## src/rtl/ibuf_fifo.sv

```systemverilog
// Multi-entry router input buffer: FIFO of {route, payload} with per-direction multicast retirement.
// Latency: a push is visible on arb_req/payload_o the cycle after acceptance, with no same-cycle bypass.
// Backpressure: ibuf_rdy drops when all DEPTH entries are occupied and comes only from registered state.
//
// Ports:
//   clk, rst            clock, asynchronous active-high reset
//   ibuf_vld/ibuf_rdy   upstream handshake; route_req + payload_i are the incoming packet
//   arb_req             remaining (not yet retired) route bits of the head entry
//   arb_gnt, obuf_rdy   per-direction grant and downstream ready; both are needed to retire a bit
//   payload_o           head entry payload, zero when empty
//   occ                 current occupancy
//   err_o               sticky flag: a packet with an all-zero route was received

`ifndef PKT_W
`define PKT_W 32
`endif

module ibuf_fifo #(
    parameter int  PYLD_W  = `PKT_W,
    parameter int  NUM_DIR = 7,
    parameter int  DEPTH   = 4,
    localparam int CNT_W   = $clog2(DEPTH + 1)
) (
    input  logic               clk,
    input  logic               rst,
    input  logic               ibuf_vld,
    output logic               ibuf_rdy,
    input  logic [NUM_DIR-1:0] route_req,
    input  logic [PYLD_W-1:0]  payload_i,
    output logic [NUM_DIR-1:0] arb_req,
    input  logic [NUM_DIR-1:0] arb_gnt,
    input  logic [NUM_DIR-1:0] obuf_rdy,
    output logic [PYLD_W-1:0]  payload_o,
    output logic [CNT_W-1:0]   occ,
    output logic               err_o
);

    localparam int PTR_W = (DEPTH > 1) ? $clog2(DEPTH) : 1;

    logic [NUM_DIR-1:0] route_mem_q [DEPTH];
    logic [NUM_DIR-1:0] route_mem_d [DEPTH];
    logic [PYLD_W-1:0]  pyld_mem_q  [DEPTH];
    logic [PYLD_W-1:0]  pyld_mem_d  [DEPTH];

    logic [PTR_W-1:0]   wr_ptr_q, wr_ptr_d;
    logic [PTR_W-1:0]   rd_ptr_q, rd_ptr_d;
    logic [CNT_W-1:0]   cnt_q, cnt_d;
    logic               err_q, err_d;

    logic               not_empty;
    logic               full;
    logic               push;
    logic               push_store;
    logic               push_zero;
    logic               pop;
    logic [NUM_DIR-1:0] head_route;
    logic [NUM_DIR-1:0] clr;
    logic [NUM_DIR-1:0] remain;

    function automatic logic [PTR_W-1:0] ptr_inc(input logic [PTR_W-1:0] p);
        // Explicit wrap so DEPTH need not be a power of two.
        if (p == PTR_W'(DEPTH - 1)) begin
            return '0;
        end
        return p + 1'b1;
    endfunction

    assign not_empty  = (cnt_q != '0);
    assign full       = (cnt_q == CNT_W'(DEPTH));
    assign ibuf_rdy   = ~full;

    assign push       = ibuf_vld & ibuf_rdy;
    assign push_store = push & (|route_req);
    // A zero-route packet is consumed from the link but never stored.
    assign push_zero  = push & ~(|route_req);

    assign head_route = route_mem_q[rd_ptr_q];
    assign arb_req    = not_empty ? head_route : '0;
    assign payload_o  = not_empty ? pyld_mem_q[rd_ptr_q] : '0;

    // Masking with arb_req drops stray grants and makes clr zero when empty.
    assign clr        = arb_gnt & obuf_rdy & arb_req;
    assign remain     = head_route & ~clr;
    assign pop        = not_empty & ~(|remain);

    assign occ        = cnt_q;
    assign err_o      = err_q;

    always_comb begin
        route_mem_d = route_mem_q;
        pyld_mem_d  = pyld_mem_q;
        wr_ptr_d    = wr_ptr_q;
        rd_ptr_d    = rd_ptr_q;
        cnt_d       = cnt_q;
        err_d       = err_q | push_zero;

        // Retire granted bits of the head. When the last bit goes the entry
        // becomes all-zero, which is harmless since it is then free.
        if (not_empty) begin
            route_mem_d[rd_ptr_q] = remain;
        end

        // wr_ptr equals rd_ptr only when empty (no head update above) or full
        // (no push accepted), so the two writes never target the same entry.
        if (push_store) begin
            route_mem_d[wr_ptr_q] = route_req;
            pyld_mem_d[wr_ptr_q]  = payload_i;
            wr_ptr_d              = ptr_inc(wr_ptr_q);
        end

        if (pop) begin
            rd_ptr_d = ptr_inc(rd_ptr_q);
        end

        case ({push_store, pop})
            2'b10:   cnt_d = cnt_q + 1'b1;
            2'b01:   cnt_d = cnt_q - 1'b1;
            default: cnt_d = cnt_q;
        endcase
    end

    always_ff @(posedge clk or posedge rst) begin
        if (rst) begin
            for (int i = 0; i < DEPTH; i++) begin
                route_mem_q[i] <= '0;
            end
            wr_ptr_q <= '0;
            rd_ptr_q <= '0;
            cnt_q    <= '0;
            err_q    <= 1'b0;
        end else begin
            route_mem_q <= route_mem_d;
            wr_ptr_q    <= wr_ptr_d;
            rd_ptr_q    <= rd_ptr_d;
            cnt_q       <= cnt_d;
            err_q       <= err_d;
        end
    end

    // Payload storage carries no reset; payload_o is gated by occupancy instead.
    always_ff @(posedge clk) begin
        pyld_mem_q <= pyld_mem_d;
    end

endmodule

```

## config.mk

```make
export PLATFORM = asap7
export DESIGN_NAME = ibuf_fifo
export DESIGN_NICKNAME = d
export VERILOG_FILES = /design/src/rtl/ibuf_fifo.sv
export SDC_FILE = /design/constraint.sdc
export NUM_CORES = 1
export LEC_CHECK = 0
export ABC_CLOCK_PERIOD_IN_PS = 680
export BUFFER_PORTS_ARGS = -buffer_cell BUFx2_ASAP7_75t_R
export CORE_ASPECT_RATIO = 1.75
export CORE_UTILIZATION = 60
export CORNER = BC
export CTS_CLUSTER_SIZE = 14
export DETAILED_ROUTE_END_ITERATION = 8
export GPL_TIMING_DRIVEN = 0
export PLACE_DENSITY = 0.88
export SETUP_SLACK_MARGIN = 10.0
export SLEW_MARGIN = 40
export SYNTH_ARGS = -nofsm -noshare
export SYNTH_HDL_FRONTEND = slang
export SYNTH_SLANG_ARGS = --single-unit
export TNS_END_PERCENT = 100
```

## constraint.sdc

```tcl
# times in ps, capacitances in fF
create_clock -name clk -period 680 [get_ports clk]
set_input_delay 136 -clock clk [delete_from_list [all_inputs] [get_ports clk]]
set_output_delay 136 -clock clk [all_outputs]
set_load 5 [all_outputs]
```

==> impl.org, run 1 <==
** Status
- The flow ran to the end, and the final reports show no timing, DRC or antenna violations.

** Power
- Fraction of power consumed by combinational cells :: a little under three fifths
- The analysis attributes to net switching a power of 0.00102 W.
- Internal power consumption :: 0.00161 W
- LEAKAGE :: 79.5 nW
- The worst-case IR drop observed on VDD is 7900 uV.
- Fraction of power consumed by the clock network :: roughly 14%
- Power spread over the standard cell area amounts to 18900 nW/um^2.
- Fraction of power spent switching nets :: 38.8%
- Sequential group share of total power :: between 30 and 40%
- Summing internal, switching and leakage power gives 0.00263 W.

** Min path
- In this run the most critical hold path is launched from pyld_mem_q[17]$_DFFE_PP_.
- Hold Path Class :: flip-flop to flip-flop

** Placed design
- Post-DP HPWL :: roughly 2000 um
- Global placer's final weighted congestion :: 0.563
- Number of port buffers :: 99
- Cell area after placement :: around 130 sq um
- Post-placement worst setup slack :: 318 ps

** Logic synthesis
- Synthesis instantiated 33 different standard cells from the library.
- Mapped cell area :: 121 sq um
- For this run, the number of Yosys warnings is 1.
- Gate count of the mapped netlist :: 935
- Average size of a mapped cell :: 0.129 sq um
- Of the synthesized area, sequential elements account for 42.3%.
- Flip-flop and latch count after synthesis :: 164

** Critical path
- For this run, the slowest stage of the critical path takes 42 ps.
- Among the stages of the critical path, the cell type that occurs most often is BUFx2.
- The signal on the critical path passes through BUFx6f > BUFx12f > BUFx6f > BUFx2 > BUFx2 > NAND2x1 > OA211x2 > OA21x2 > BUFx2.
- Worst Setup SP :: rd_ptr_q[0]$_DFFE_PP0P_
- At the worst endpoint, the arrival time is just under 300 ps.
- Worst setup SP type :: flip-flop
- In this run the critical register-to-register path is launched from occ[1]$_DFFE_PP0P_.
- Worst Path Class, Setup :: flip-flop to primary output
- In this run the worst path has a maximum fanout of 10.
- STA puts the critical path data required time at 544 ps.
- STA classifies the critical path endpoint as a primary output.
- Critical Path Slowest Stage Cell :: DFFASRHQNx1

** CTS
- In this run the number of H-tree levels came out at 4.
- The clock reaches the later pin of the worst-skew pair after 63 ps.
- Counting the buffers created by CTS gives 17.
- Clock Pin Slew Worst Setup and Hold Paths :: 12 ps
- Clock root buffer master :: BUFx4
- Count of instances resized after the clock tree is built :: 0
- Post-CTS setup-driven buffer insertion count :: 0
- TritonCTS built the clock tree.
- The clock drives roughly 160 sinks.
- The clock passes through at most 2 buffers.
- Count of hold buffers inserted by post-cts repair :: 0

** Drt
- The routed layout has 9000 vias.
- Detailed-routed wire length on M3 :: 1570 um
- Remaining design rule violation count :: 0
- Dividing the detail-routed wire length by the instance count gives approximately 2.2 um.
- Once detail routing completed, the nets flagged for antenna violations numbered 0.
- Dividing the detail-routed via count by the number of cells gives 7.26.
- In this run, the number of DRC markers left after iteration 0 of detailed routing was around 170.
- Wire segments on M4 add up to 229 um in the final route.
- For this block, wires on M2 add up to 826 um.
- Number of detailed-routing iterations run before antenna repair :: 4
- Routed wire length :: between 2000 and 3000 um

** Global route
- Entering global routing, the biggest net connects 37 pins.
- Global routing used 12.6% of the available tracks.
- For this run the aggregate overflow at the end of global routing stands at 0.
- The via count of the first global-routing pass came to 8691.
- The first global-routing pass estimated 4240 um of wire.

** STA
- Summed over all failing endpoints, the final setup total negative slack is 0 ps.
- Unrepaired setup endpoints after global routing :: no
- Final setup viols :: 0
- Across all hold checks on the routed design, the worst slack comes to 45.0 ps.
- Of the available clock period, the critical path in the final layout requires 63.4%.
- Timing would allow up to 2320 MHz.
- The count of final hold-check violations is 0.
- Once routing completed, OpenROAD measured the worst setup slack at between 200 and 250 ps.
- Clock tree skew after final layout :: between 3 and 4 ps
- The worst path in the final design needs a cycle of 431 ps, including I/O delays and setup.
- The worst pin sits at a relative slew slack of between 50% and 60%.
- Final slew viol count :: 0
- Least-Margin Pin Slew :: 131 ps

** Cells and area
- Cell area after layout :: ~140 sq um
- Share of cells above drive strength 1 :: 37.7%
- Relative to the synthesized area, the layout overhead comes to 15.4%.
- After the last flow step, the layout net total stands at between 1k and 1.5k.
- Total inserted antenna cells :: 0

** Floorplan
- The floorplan has 69 rows.
- Total Die Area :: ~260 sq um
- For this design the top-level I/O count stands at 100.
- Once the floorplan was initialized, standard cells occupied 60.8% of the core.
- The floorplan step set the die width to 12.7 um.
- Die boundary height :: 20.8 um
- Total core area :: 198 sq um

** Flow run
- Max-cap violations in this run came to 0.
[cells by family after synthesis]
group | share of synthesized area (%)
flip-flops | 42.3
buffers and inverters | 8.06
other | 0.0363
AND/OR/NAND/NOR | 20.7
AO/OA/AOI/OAI | 28.1
XOR/XNOR | 0.835
[sequential cells by signal, indices dropped and copies added (netlist names)]
name,flops
occ,3
rd_ptr_q,2
route_mem_q,28
wr_ptr_q,2
pyld_mem_q,128
err_o,1
[Yosys cell counts]
master       number  area, sq um
BUFx6f            3        0.437
AO21x1          136         11.9
OAI22x1           1        0.146
OAI21x1           4        0.467
TIEHIx1           1       0.0437
DFFASRHQNx1      36         13.6
OA221x2           1        0.233
OA22x2            4        0.583
INVx2             2        0.117
BUFx12f           1        0.262
NOR2x1          100         8.75
OR4x1             2        0.204
OA211x2          77         8.98
INVx1            82         3.59
AO221x1          27         3.94
OR2x2             6        0.525
BUFx3             6        0.525
AOI21x1           4        0.467
OR5x1             2        0.233
XNOR2x2           3        0.481
NAND2x1          84         7.35
NAND2x2           1        0.146
XNOR2x1           3        0.525
OR3x1             2        0.175
AND3x1           40         3.50
DFFHQNx1        128         37.3
BUFx2            64         4.67
AND2x2           43         3.76
OR4x2             1        0.117
AO211x2           1        0.233
OA21x2           68         6.94
OR2x6             1        0.175
BUFx4f            1        0.117
[critical path, delay by kind of cell (launching register included)]
| family | cells | cell delay, ps |
|---|---|---|
| flip-flops | 1 | 42 |
| buffers and inverters | 6 | 127 |
| AND/OR/NAND/NOR | 1 | 17 |
| AO/OA/AOI/OAI | 2 | 39 |
[routing by layer]
layer,up-vias,GRT usage (%),share of wire [%]
M1,3438,-,-
M2,4883,23.6,31
M4,80,2.28,8.5
M6,0,0,0
M7,-,0,0
M5,0,3.59,2.8
M3,599,30.5,58
[final cells by class]
class | instances | area [sq um]
Clock buffer | 24 | 5.06
Sequential cell | 164 | 51.0
Multi-Input combinational cell | 611 | 59.8
Tie cell | 36 | 1.57
Tap cell | 138 | 4.02
Fill cell | 1047 | 59.1
Clock inverter | 8 | 0.685
Timing Repair Buffer | 99 | 7.22
Buffer | 75 | 6.01
Inverter | 84 | 3.72
[final timing paths]
path,end,cells past startpoint,slack (ps)
min,pyld_mem_q[17]$_DFFE_PP_,2,45
max in group asynchronous,route_mem_q[25]$_DFF_PP0_,2,550
min in group asynchronous,err_o$_DFF_PP0_,2,93
max reg2reg,route_mem_q[25]$_DFF_PP0_,7,437
max,payload_o[29],9,249
min reg2reg,pyld_mem_q[17]$_DFFE_PP_,2,45
[power groups by stage]
stage          registers (W)  clock network, W  logic (W)
6_report            0.000814          0.000363    0.00145
5_1_grt             0.000822          0.000374    0.00150
4_1_cts             0.000813          0.000364    0.00145
3_5_place_dp        0.000824                 0    0.00144
3_3_place_gp        0.000822                 0    0.00143
2_1_floorplan       0.000813                 0    0.00121
[stage by stage]
step,std cells,utilization (%)
finish,1239,70.2
global route,1239,70.2
CTS,1239,70.2
detailed placement,1207,67.3
global placement,1207,67.3
floorplan,970,-
[layout by cell type (no fill, tap or decap), types with 4 or more instances in the layout]
cell           n
BUFx2        163
OA22x2         4
NAND2x1       84
TIEHIx1       36
AND3x1        40
OA211x2       77
DFFASRHQNx1   36
AO221x1       27
OA21x2        68
BUFx3          6
INVx1         81
BUFx10        16
INVx3          5
AOI21x1        4
OAI21x1        4
AND2x2        43
AO21x1       136
OR2x2          6
DFFHQNx1     128
NOR2x1       100
BUFx4f         4
(Power assumes the default switching activity.)
==> run 2: changes to the inputs <==
- ABC_CLOCK_PERIOD_IN_PS: 680 -> 360
- CORE_UTILIZATION: 60 -> 54
- PLACE_DENSITY: 0.88 -> 0.84
- clock period: 680 -> 360 ps (I/O delays scaled with it)
==> run 2 against run 1 <==
  * Worst setup slack lost 230 ps
  * Clock power increased by 73%
  * Hold slack lost 22 ps
  * Total power rose by 87%
  * Largest cell class unchanged
  * Routed wire length grew 1.2%
  * Core utilization is 6.5 points lower
  * Sequential share of layout area hardly changed
  * Sequential power increased by 89%
  * Via count decreased by 1.5%
==> impl.org, run 2 (synthesis results as in run 1) <==
** Status
- Result of the run :: finished clean

** Floorplan
- Effective utilization at floorplan :: 55.2% (-5.6 points)
- Total I/O pin count :: 100 (unchanged)
- The area of the die came to 289 sq um (+9.7%).
- Die boundary height :: 21.8 um (+4.9%)
- The placeable core area was 218 sq um (+10%).
- The cell row count is 72 (+4.3%).
- Die Span X :: 13.3 um (+4.6%)

** CTS
- Clock Pin Slew Worst Setup and Hold Paths :: 14 ps (+2 ps)
- The number of buffers added to fix hold violations after cts is 0 (unchanged).
- The cell sitting at the root of the clock tree is a BUFx4.
- The clock tree buffer depth is 2 (unchanged).
- Post-CTS setup-driven buffer insertion count :: 0 (unchanged)
- The clock buffer count from CTS is 17 (unchanged).
- TritonCTS built the clock tree.
- The deepest level of the CTS H-tree was 4 (unchanged).
- The count of instances resized after the clock tree is built came to 13 (+13).
- The number of sinks handled by clock tree synthesis came to 164 (unchanged).
- Worst-skew pair later-pin latency :: 64 ps (about the same)

** Cells and area
- Area of all sequential standard cells :: 51.0 sq um (unchanged)
- The net total in the final layout was 1144 (unchanged).
- The number of inserted filler cells in the final layout is 1203 (+15%).
- The multi-input gate area in the final layout came to 59.8 sq um (unchanged).
- The number of antenna repair diodes was 0 (unchanged).
- Area Growth Syn to Fin :: 15.4% (about the same)
- Leaving out fill and tap cells, the most frequent cells in the layout are BUFx2 (158), AO21x1 (136), DFFHQNx1 (128), NOR2x1 (100), NAND2x1 (84).
- Most common cell after layout, fill and taps aside :: BUFx2
- The share of layout cells above drive strength 1 is 37.6% (-0.11 points).
- Flip-flop count of the largest register, all copies and words added :: 128 (unchanged)
- pyld_mem_q holds more flip-flops than any other register.

** Global route
- Wire length of the first global-routing pass :: 4190 um (-1.2%)
- M2 Resource Use GR :: 22.4% (-1.2 points)
- GR M4 Demand/Resource :: 2.53% (+0.25 points)
- M3 routing resource usage after global routing :: 27.1% (-3.4 points)
- The via count of the first global-routing pass is 8432 (-3.0%).
- The global routing stage identified its most utilized layer as M3.
- GRT Total Usage :: 11.4% (-1.1 points)
- The overall overflow remaining after global route is 0 (unchanged).
- The pin count of the biggest net entering global routing was 37 (unchanged).

** Drt
- Number of detailed-routing iterations run before antenna repair :: 4 (unchanged)
- Routed wire length per instance :: 2.20 um (+0.86%)
- The sum of M3 wire segment lengths after detailed routing came to 1550 um (-1.1%).
- The ratio of routed vias to standard cells came to 7.13 (-1.8%).
- Routed wire length :: 2740 um (+1.2%)
- M2 wire length :: 878 um (+6.3%)
- The DRC violation total after the first TritonRoute iteration came to 165 (-0.60%).
- Number of vias after detailed routing :: 8867 (-1.5%)
- Remaining design rule violation count :: 0 (unchanged)
- M4 routed wirelength :: 225 um (-1.7%)
- Count of antenna-violating nets left after detailed routing :: 0 (unchanged)

** Power
- Sequential group share of total power :: 31.1% (+0.2 points)
- The maximum vdd ir drop was 13800 uV (+75%).
- The relative contribution of combinational cells to total power came to 56.1% (+0.8 points).
- The switching power came to 0.00191 W (+87%).
- Internal power consumption :: 0.00302 W (+88%)
- The switching fraction of total power was 38.8% (about the same).
- The part of the total power dissipated in the clock network was 12.8% (-1.0 points).
- The leakage power came to 79.5 nW (about the same).
- The areal power density over the cells is 35500 nW/um^2 (+87%).

** Critical path
- Data required time at the worst endpoint :: 288 ps (-256 ps)
- The arrival time at the worst endpoint came to 268 ps (-27 ps).
- Dominant cell type by count on the critical path :: BUFx6f
- For this design, the slowest cell found on the critical path is DFFASRHQNx1.
- CP max FO :: 10 (unchanged)
- The worst setup path is captured at a primary output.
- Total buffers and inverters traversed by the critical path :: 6 (unchanged)
- The critical path goes through BUFx6f > BUFx12f > BUFx6f > BUFx6f > BUFx6f > NAND2x1 > OA211x2 > OA21x2 > BUFx2.
- STA classifies the critical path startpoint as a flip-flop.
- The biggest cell delay along the critical path is 42 ps (about the same).
- The critical path in this run is classified as flip-flop to primary output.
- Kind of cell adding the most delay to the critical path :: buffers and inverters

** Flow run
- The count of maximum capacitance violations came to 0 (unchanged).

** STA
- Timing would allow up to roughly 3000 MHz.
- Unrepaired setup endpoints after global routing :: yes
- The relative slew slack came to 57.8% (-1.1 points).
- Counting I/O delays and the setup requirement, the final critical path takes about 340 ps.
- Least-Margin Pin Slew :: 135 ps (+3.44 ps)
- Final worst slack :: 19.7 ps (-229 ps)
- The number of max-slew violations in the final report was 0 (unchanged).
- Final Hold Slack :: 22.9 ps (-22.1 ps)
- Clock tree skew after final layout :: 4.55 ps (+0.747 ps)
- Final setup viols :: 0 (unchanged)
- The worst path uses 94.5% of the clock period.
- The total negative setup slack was 0 ps (unchanged).
- The count of final hold-check violations was 0 (unchanged).

** Placed design
- The sum of net half-perimeters after detailed placement came to 2000 um (+0.30%).
- Global placer's final weighted congestion :: 0.569 (+0.96%)
- Number of port buffers :: 99 (unchanged)
- Post-placement worst setup slack :: 62.4 ps (-256 ps)

** Min path
- The tightest min-delay check is of the input pin to flip-flop type.
==> run 2: cell types whose count changed in the layout (fill, tap and decap cells not counted), sizes merged <==
cell	change
INV	-2
==> run 2: worst reg2reg max path, stage delays in order (launching register included) <==
cell and delay (ps):
DFFASRHQNx1 55, NAND2x1 15, OA221x2 30, BUFx3 22, AND2x2 24, BUFx2 26
NAND2x1 28, OA21x2 23
==> run 2: path summary, 6_finish.rpt <==
kind,startpoint,to,slack [ps],depth (start not counted)
worst min-delay path,payload_i[15],pyld_mem_q[111]$_DFFE_PP_,23,2
min in group asynchronous,rst,occ[1]$_DFFE_PP0P_,29,2
worst min register to register,pyld_mem_q[69]$_DFFE_PP_,pyld_mem_q[69]$_DFFE_PP_,45,2
max in group asynchronous,rst,route_mem_q[1]$_DFF_PP0_,294,2
worst max-delay path,rd_ptr_q[0]$_DFFE_PP0P_,payload_o[9],20,9
worst max register to register,occ[0]$_DFFE_PP0P_,route_mem_q[10]$_DFF_PP0_,122,7
==> run 2: final cells by class <==
| cell class | count | area share, % |
|---|---|---|
| buffer | 75 | 4.67 |
| clock buffer | 24 | 3.31 |
| clock inverter | 6 | 0.367 |
| inverter | 84 | 2.67 |
| multi-input combinational | 611 | 43.0 |
| sequential | 164 | 36.6 |
| tap | 144 | 3.02 |
| tie | 36 | 1.13 |
| timing repair buffer | 99 | 5.19 |
==> run 2: through the flow <==
step	power, W	util [%]	cells	cell area (sq um)
6_report	0.00493	63.7	1243	139
5_1_grt	0.00507	63.7	1243	139
4_1_cts	0.00492	63.6	1243	139
3_5_place_dp	0.00428	61.1	1213	134
3_3_place_gp	0.00426	61.1	1213	133
2_1_floorplan	0.00382	-	970	122
==> run 2: layer usage <==
| metal | vias to the layer above | part of all wire (%) |
|---|---|---|
| M1 | 3434 | - |
| M2 | 4804 | 32 |
| M3 | 540 | 57 |
| M4 | 89 | 8.2 |
| M5 | 0 | 2.9 |
| M6 | 0 | 0 |
| M7 | - | 0 |
==> run 2: power groups by stage <==
stage | logic, W | clock network [W] | registers [W]
final | 0.00277 | 0.000629 | 0.00154
after global routing | 0.00287 | 0.000648 | 0.00155
after CTS | 0.00275 | 0.000629 | 0.00154
after detailed placement | 0.00273 | 0 | 0.00156
after global placement | 0.00271 | 0 | 0.00155
after floorplan | 0.00229 | 0 | 0.00153
==> run 3: changes to the inputs <==
--- a/config.mk
+++ b/config.mk
@@ -16,3 +16,2 @@
 export PLACE_DENSITY = 0.84
-export SETUP_SLACK_MARGIN = 10.0
 export SLEW_MARGIN = 40
==> constraint.sdc (replaced) <==
# times in ps, capacitances in fF
create_clock -name clk -period 360 [get_ports clk]
set_input_delay 54 -clock clk [delete_from_list [all_inputs] [get_ports clk]]
set_output_delay 54 -clock clk [all_outputs]
set_load 5 [all_outputs]
==> run 3 against run 2 <==
  * Hold slack got worse by 19 ps
  * Total power fell by 0.58%
  * Routed wire length fell by 0.26%
  * Core utilization fell by 0.23 points
==> impl.org, run 3 (synthesis results as in run 1) <==
** Drt
- The detailed-router iteration count before antenna repair is 4 (unchanged).
- Count of antenna-violating nets left after detailed routing :: 0 (unchanged)
- The vias after detailed routing came to 8827 (-0.45%).
- Routed wire length :: 2730 um (-0.26%)
- The DRC violation total after the first TritonRoute iteration is 148 (-10%).
- The average routed wire per standard cell is 2.20 um (-0.26%).
- Remaining design rule violation count :: 0 (unchanged)
- Vias per std cell :: 7.10 (-0.45%)

** Cells and area
- The share of layout cells above drive strength 1 came to 37.6% (unchanged).
- Total inserted antenna cells :: 0 (unchanged)
- The final cell count without fillers came to 1243 (unchanged).
- Area taken by multi-input logic gates :: 59.8 sq um (unchanged)
- Net count of the finished layout :: 1144 (unchanged)
- The area growth from synthesis to layout is 15.0%.
- Commonest cells after routing, fill and taps aside :: BUFx2 (166), AO21x1 (136), DFFHQNx1 (128), NOR2x1 (100), NAND2x1 (84)
- Most common cell after layout, fill and taps aside :: BUFx2
- The number of inserted filler cells in the final layout was 1213 (+0.83%).
- The register with the most flip-flops in the final layout is pyld_mem_q.
- The flip-flop count of the largest register after layout came to 128 (unchanged).
- Area of all sequential standard cells :: 51.0 sq um (unchanged)

** Critical path
- Data required time at the worst endpoint :: 306 ps (+18 ps)
- Worst EP arrival :: 291 ps (+23 ps)
- Dominant cell type by count on the critical path :: BUFx2
- For this design, the slowest cell found on the critical path is DFFASRHQNx1.
- The biggest cell delay along the critical path is 42 ps (about the same).
- The maximum fanout count along the critical path is 10 (unchanged).
- Worst Path Class, Setup :: flip-flop to primary output
- The critical path goes through BUFx6f > BUFx12f > BUFx6f > BUFx2 > BUFx2 > NAND2x1 > OA211x2 > OA21x2 > BUFx2.
- The worst setup path is captured at a primary output.
- Reg2reg path depth :: 7 (unchanged)
- Worst setup SP type :: flip-flop

** Floorplan
- The height of the die came to 21.8 um (unchanged).
- Total I/O pin count :: 100 (unchanged)
- Count of standard-cell rows :: 72 (unchanged)
- Total core area :: 218 sq um (unchanged)
- Effective utilization at floorplan :: 55.2% (unchanged)
- Die Span X :: 13.3 um (unchanged)
- The area of the die is 289 sq um (unchanged).

** STA
- The total negative setup slack was 0 ps (unchanged).
- The final critical delay including setup and external delays is 345 ps (+4.85 ps).
- Clock tree skew after final layout :: 5.71 ps (+1.16 ps)
- Setup repair after global routing left no endpoint under its margin.
- Final setup viols :: 0 (unchanged)
- Number of hold-slack violations in the final timing report :: 0 (unchanged)
- The peak clock frequency supported by timing was 2900 MHz (-1.4%).
- The number of max-slew violations in the final report came to 0 (unchanged).
- The share of the clock period used by the worst path is 95.9% (+1.3 points).
- The transition time at the pin with the least slew margin came to 133 ps (-2.08 ps).
- Slew headroom :: 58.5% (+0.65 points)

** Placed design
- The number of port buffers came to 99 (unchanged).
- Cell Count Post-Placement :: 1213 (unchanged)
- The sum of net half-perimeters after detailed placement came to 2000 um (unchanged).
- Global placer's final weighted congestion :: 0.569 (unchanged)

** CTS
- The clock buffer count from CTS is 17 (unchanged).
- The deepest level of the CTS H-tree is 4 (unchanged).
- Count of hold buffers inserted by post-cts repair :: 0 (unchanged)
- Count of instances resized after the clock tree is built :: 0 (-13)
- TritonCTS built the clock tree.
- The clock-pin slew reported for the worst setup and hold paths after clock tree synthesis came to 14 ps (about the same).
- In this run the clock root is driven by a BUFx4.
- Max clock buf depth :: 2 (unchanged)
- The count of buffers added by post-CTS timing repair for setup was 0 (unchanged).
- The clock latency on the worst-skew pair was 64 ps (about the same).
- The number of sinks handled by clock tree synthesis came to 164 (unchanged).

** Global route
- Wire length of the first global-routing pass :: 4190 um (about the same)
- Largest net degree at the start of global routing :: 37 (unchanged)
- GRT Total Usage :: 11.4% (about the same)
- Global-route congestion overflow total :: 0 (unchanged)
- Number of global-route vias before repair :: 8431 (-0.012%)

** Power
- The areal power density over the cells was 35400 nW/um^2 (-0.23%).
- The leakage power is 78.9 nW (-0.71%).
- Worst vdd rail ir drop :: 13300 uV (-4.0%)

** Min path
- Cell count of the worst hold path :: 2 (unchanged)
- Hold Path Class :: input pin to flip-flop

** Status
- Result of the run :: finished clean

** Flow run
- Total of max-cap violations :: 0 (unchanged)
## run 3: cell count changes in the layout (fill, tap and decap cells not counted)
cell	previous run	this run
BUFx6f	9	3
BUFx2	158	166
BUFx4f	3	2
BUFx3	7	6
## run 3: path summary, 6_finish.rpt
kind | start | endpoint | slack, ps
setup / recovery | rd_ptr_q[0]$_DFFE_PP0P_ | payload_o[31] | 15
hold / removal | payload_i[15] | pyld_mem_q[111]$_DFFE_PP_ | 4
setup reg to reg | occ[0]$_DFFE_PP0P_ | route_mem_q[10]$_DFF_PP0_ | 121
hold reg to reg | pyld_mem_q[69]$_DFFE_PP_ | pyld_mem_q[69]$_DFFE_PP_ | 45
max in group asynchronous | rst | route_mem_q[1]$_DFF_PP0_ | 312
min in group asynchronous | rst | occ[1]$_DFFE_PP0P_ | 12
## run 3: per-layer routing
layer | share of wire [%] | track usage (%) | routed length (um) | vias to the layer above
M7 | 0 | 0 | 0 | -
M6 | 0 | 0 | 0 | 0
M5 | 2.7 | 2.90 | 74 | 2
M4 | 8.8 | 2.53 | 239 | 78
M3 | 57 | 27.1 | 1550 | 574
M2 | 32 | 22.4 | 863 | 4739
M1 | - | - | - | 3434
## run 3: where the power goes
| group | leakage, nW | total, W | switching, W | internal [W] |
|---|---|---|---|---|
| Sequential | 24.2 | 0.00154 | 0.000225 | 0.00131 |
| Combinational | 50.0 | 0.00274 | 0.00142 | 0.00132 |
| Clock | 4.71 | 0.000628 | 0.000264 | 0.000364 |
| Total | 78.9 | 0.00490 | 0.00191 | 0.00300 |
## run 3: per-stage QoR
step / util, % / area, sq um / hold WS, ps / total power, W / setup WS (ps)
after global routing: 63.5 / 139 / 2.51 / 0.00504 / 3.86
after CTS: 63.5 / 139 / 5.02 / 0.00490 / 14.9
after detailed placement: 61.1 / 134 / 44.3 / 0.00428 / 80.4
final: 63.5 / 139 / 4.26 / 0.00490 / 14.9
after global placement: 61.1 / 133 / 44.2 / 0.00426 / 82.4
after floorplan: - / 122 / 43.4 / 0.00382 / 114
## run 3: layout make-up
cell class / count / share of cell area, %
Clock inverter: 6 / 0.368
Inverter: 84 / 2.68
Multi-Input combinational cell: 611 / 43.2
Sequential cell: 164 / 36.8
Tie cell: 36 / 1.14
Clock buffer: 24 / 3.32
Timing Repair Buffer: 99 / 5.21
Buffer: 75 / 4.33
Tap cell: 144 / 3.03
## run 3: worst max-delay path, delay by kind of cell (launching register included)
family | cells | cell delay (ps)
buffers and inverters | 6 | 126
AO/OA/AOI/OAI | 2 | 44
flip-flops | 1 | 42
AND/OR/NAND/NOR | 1 | 8
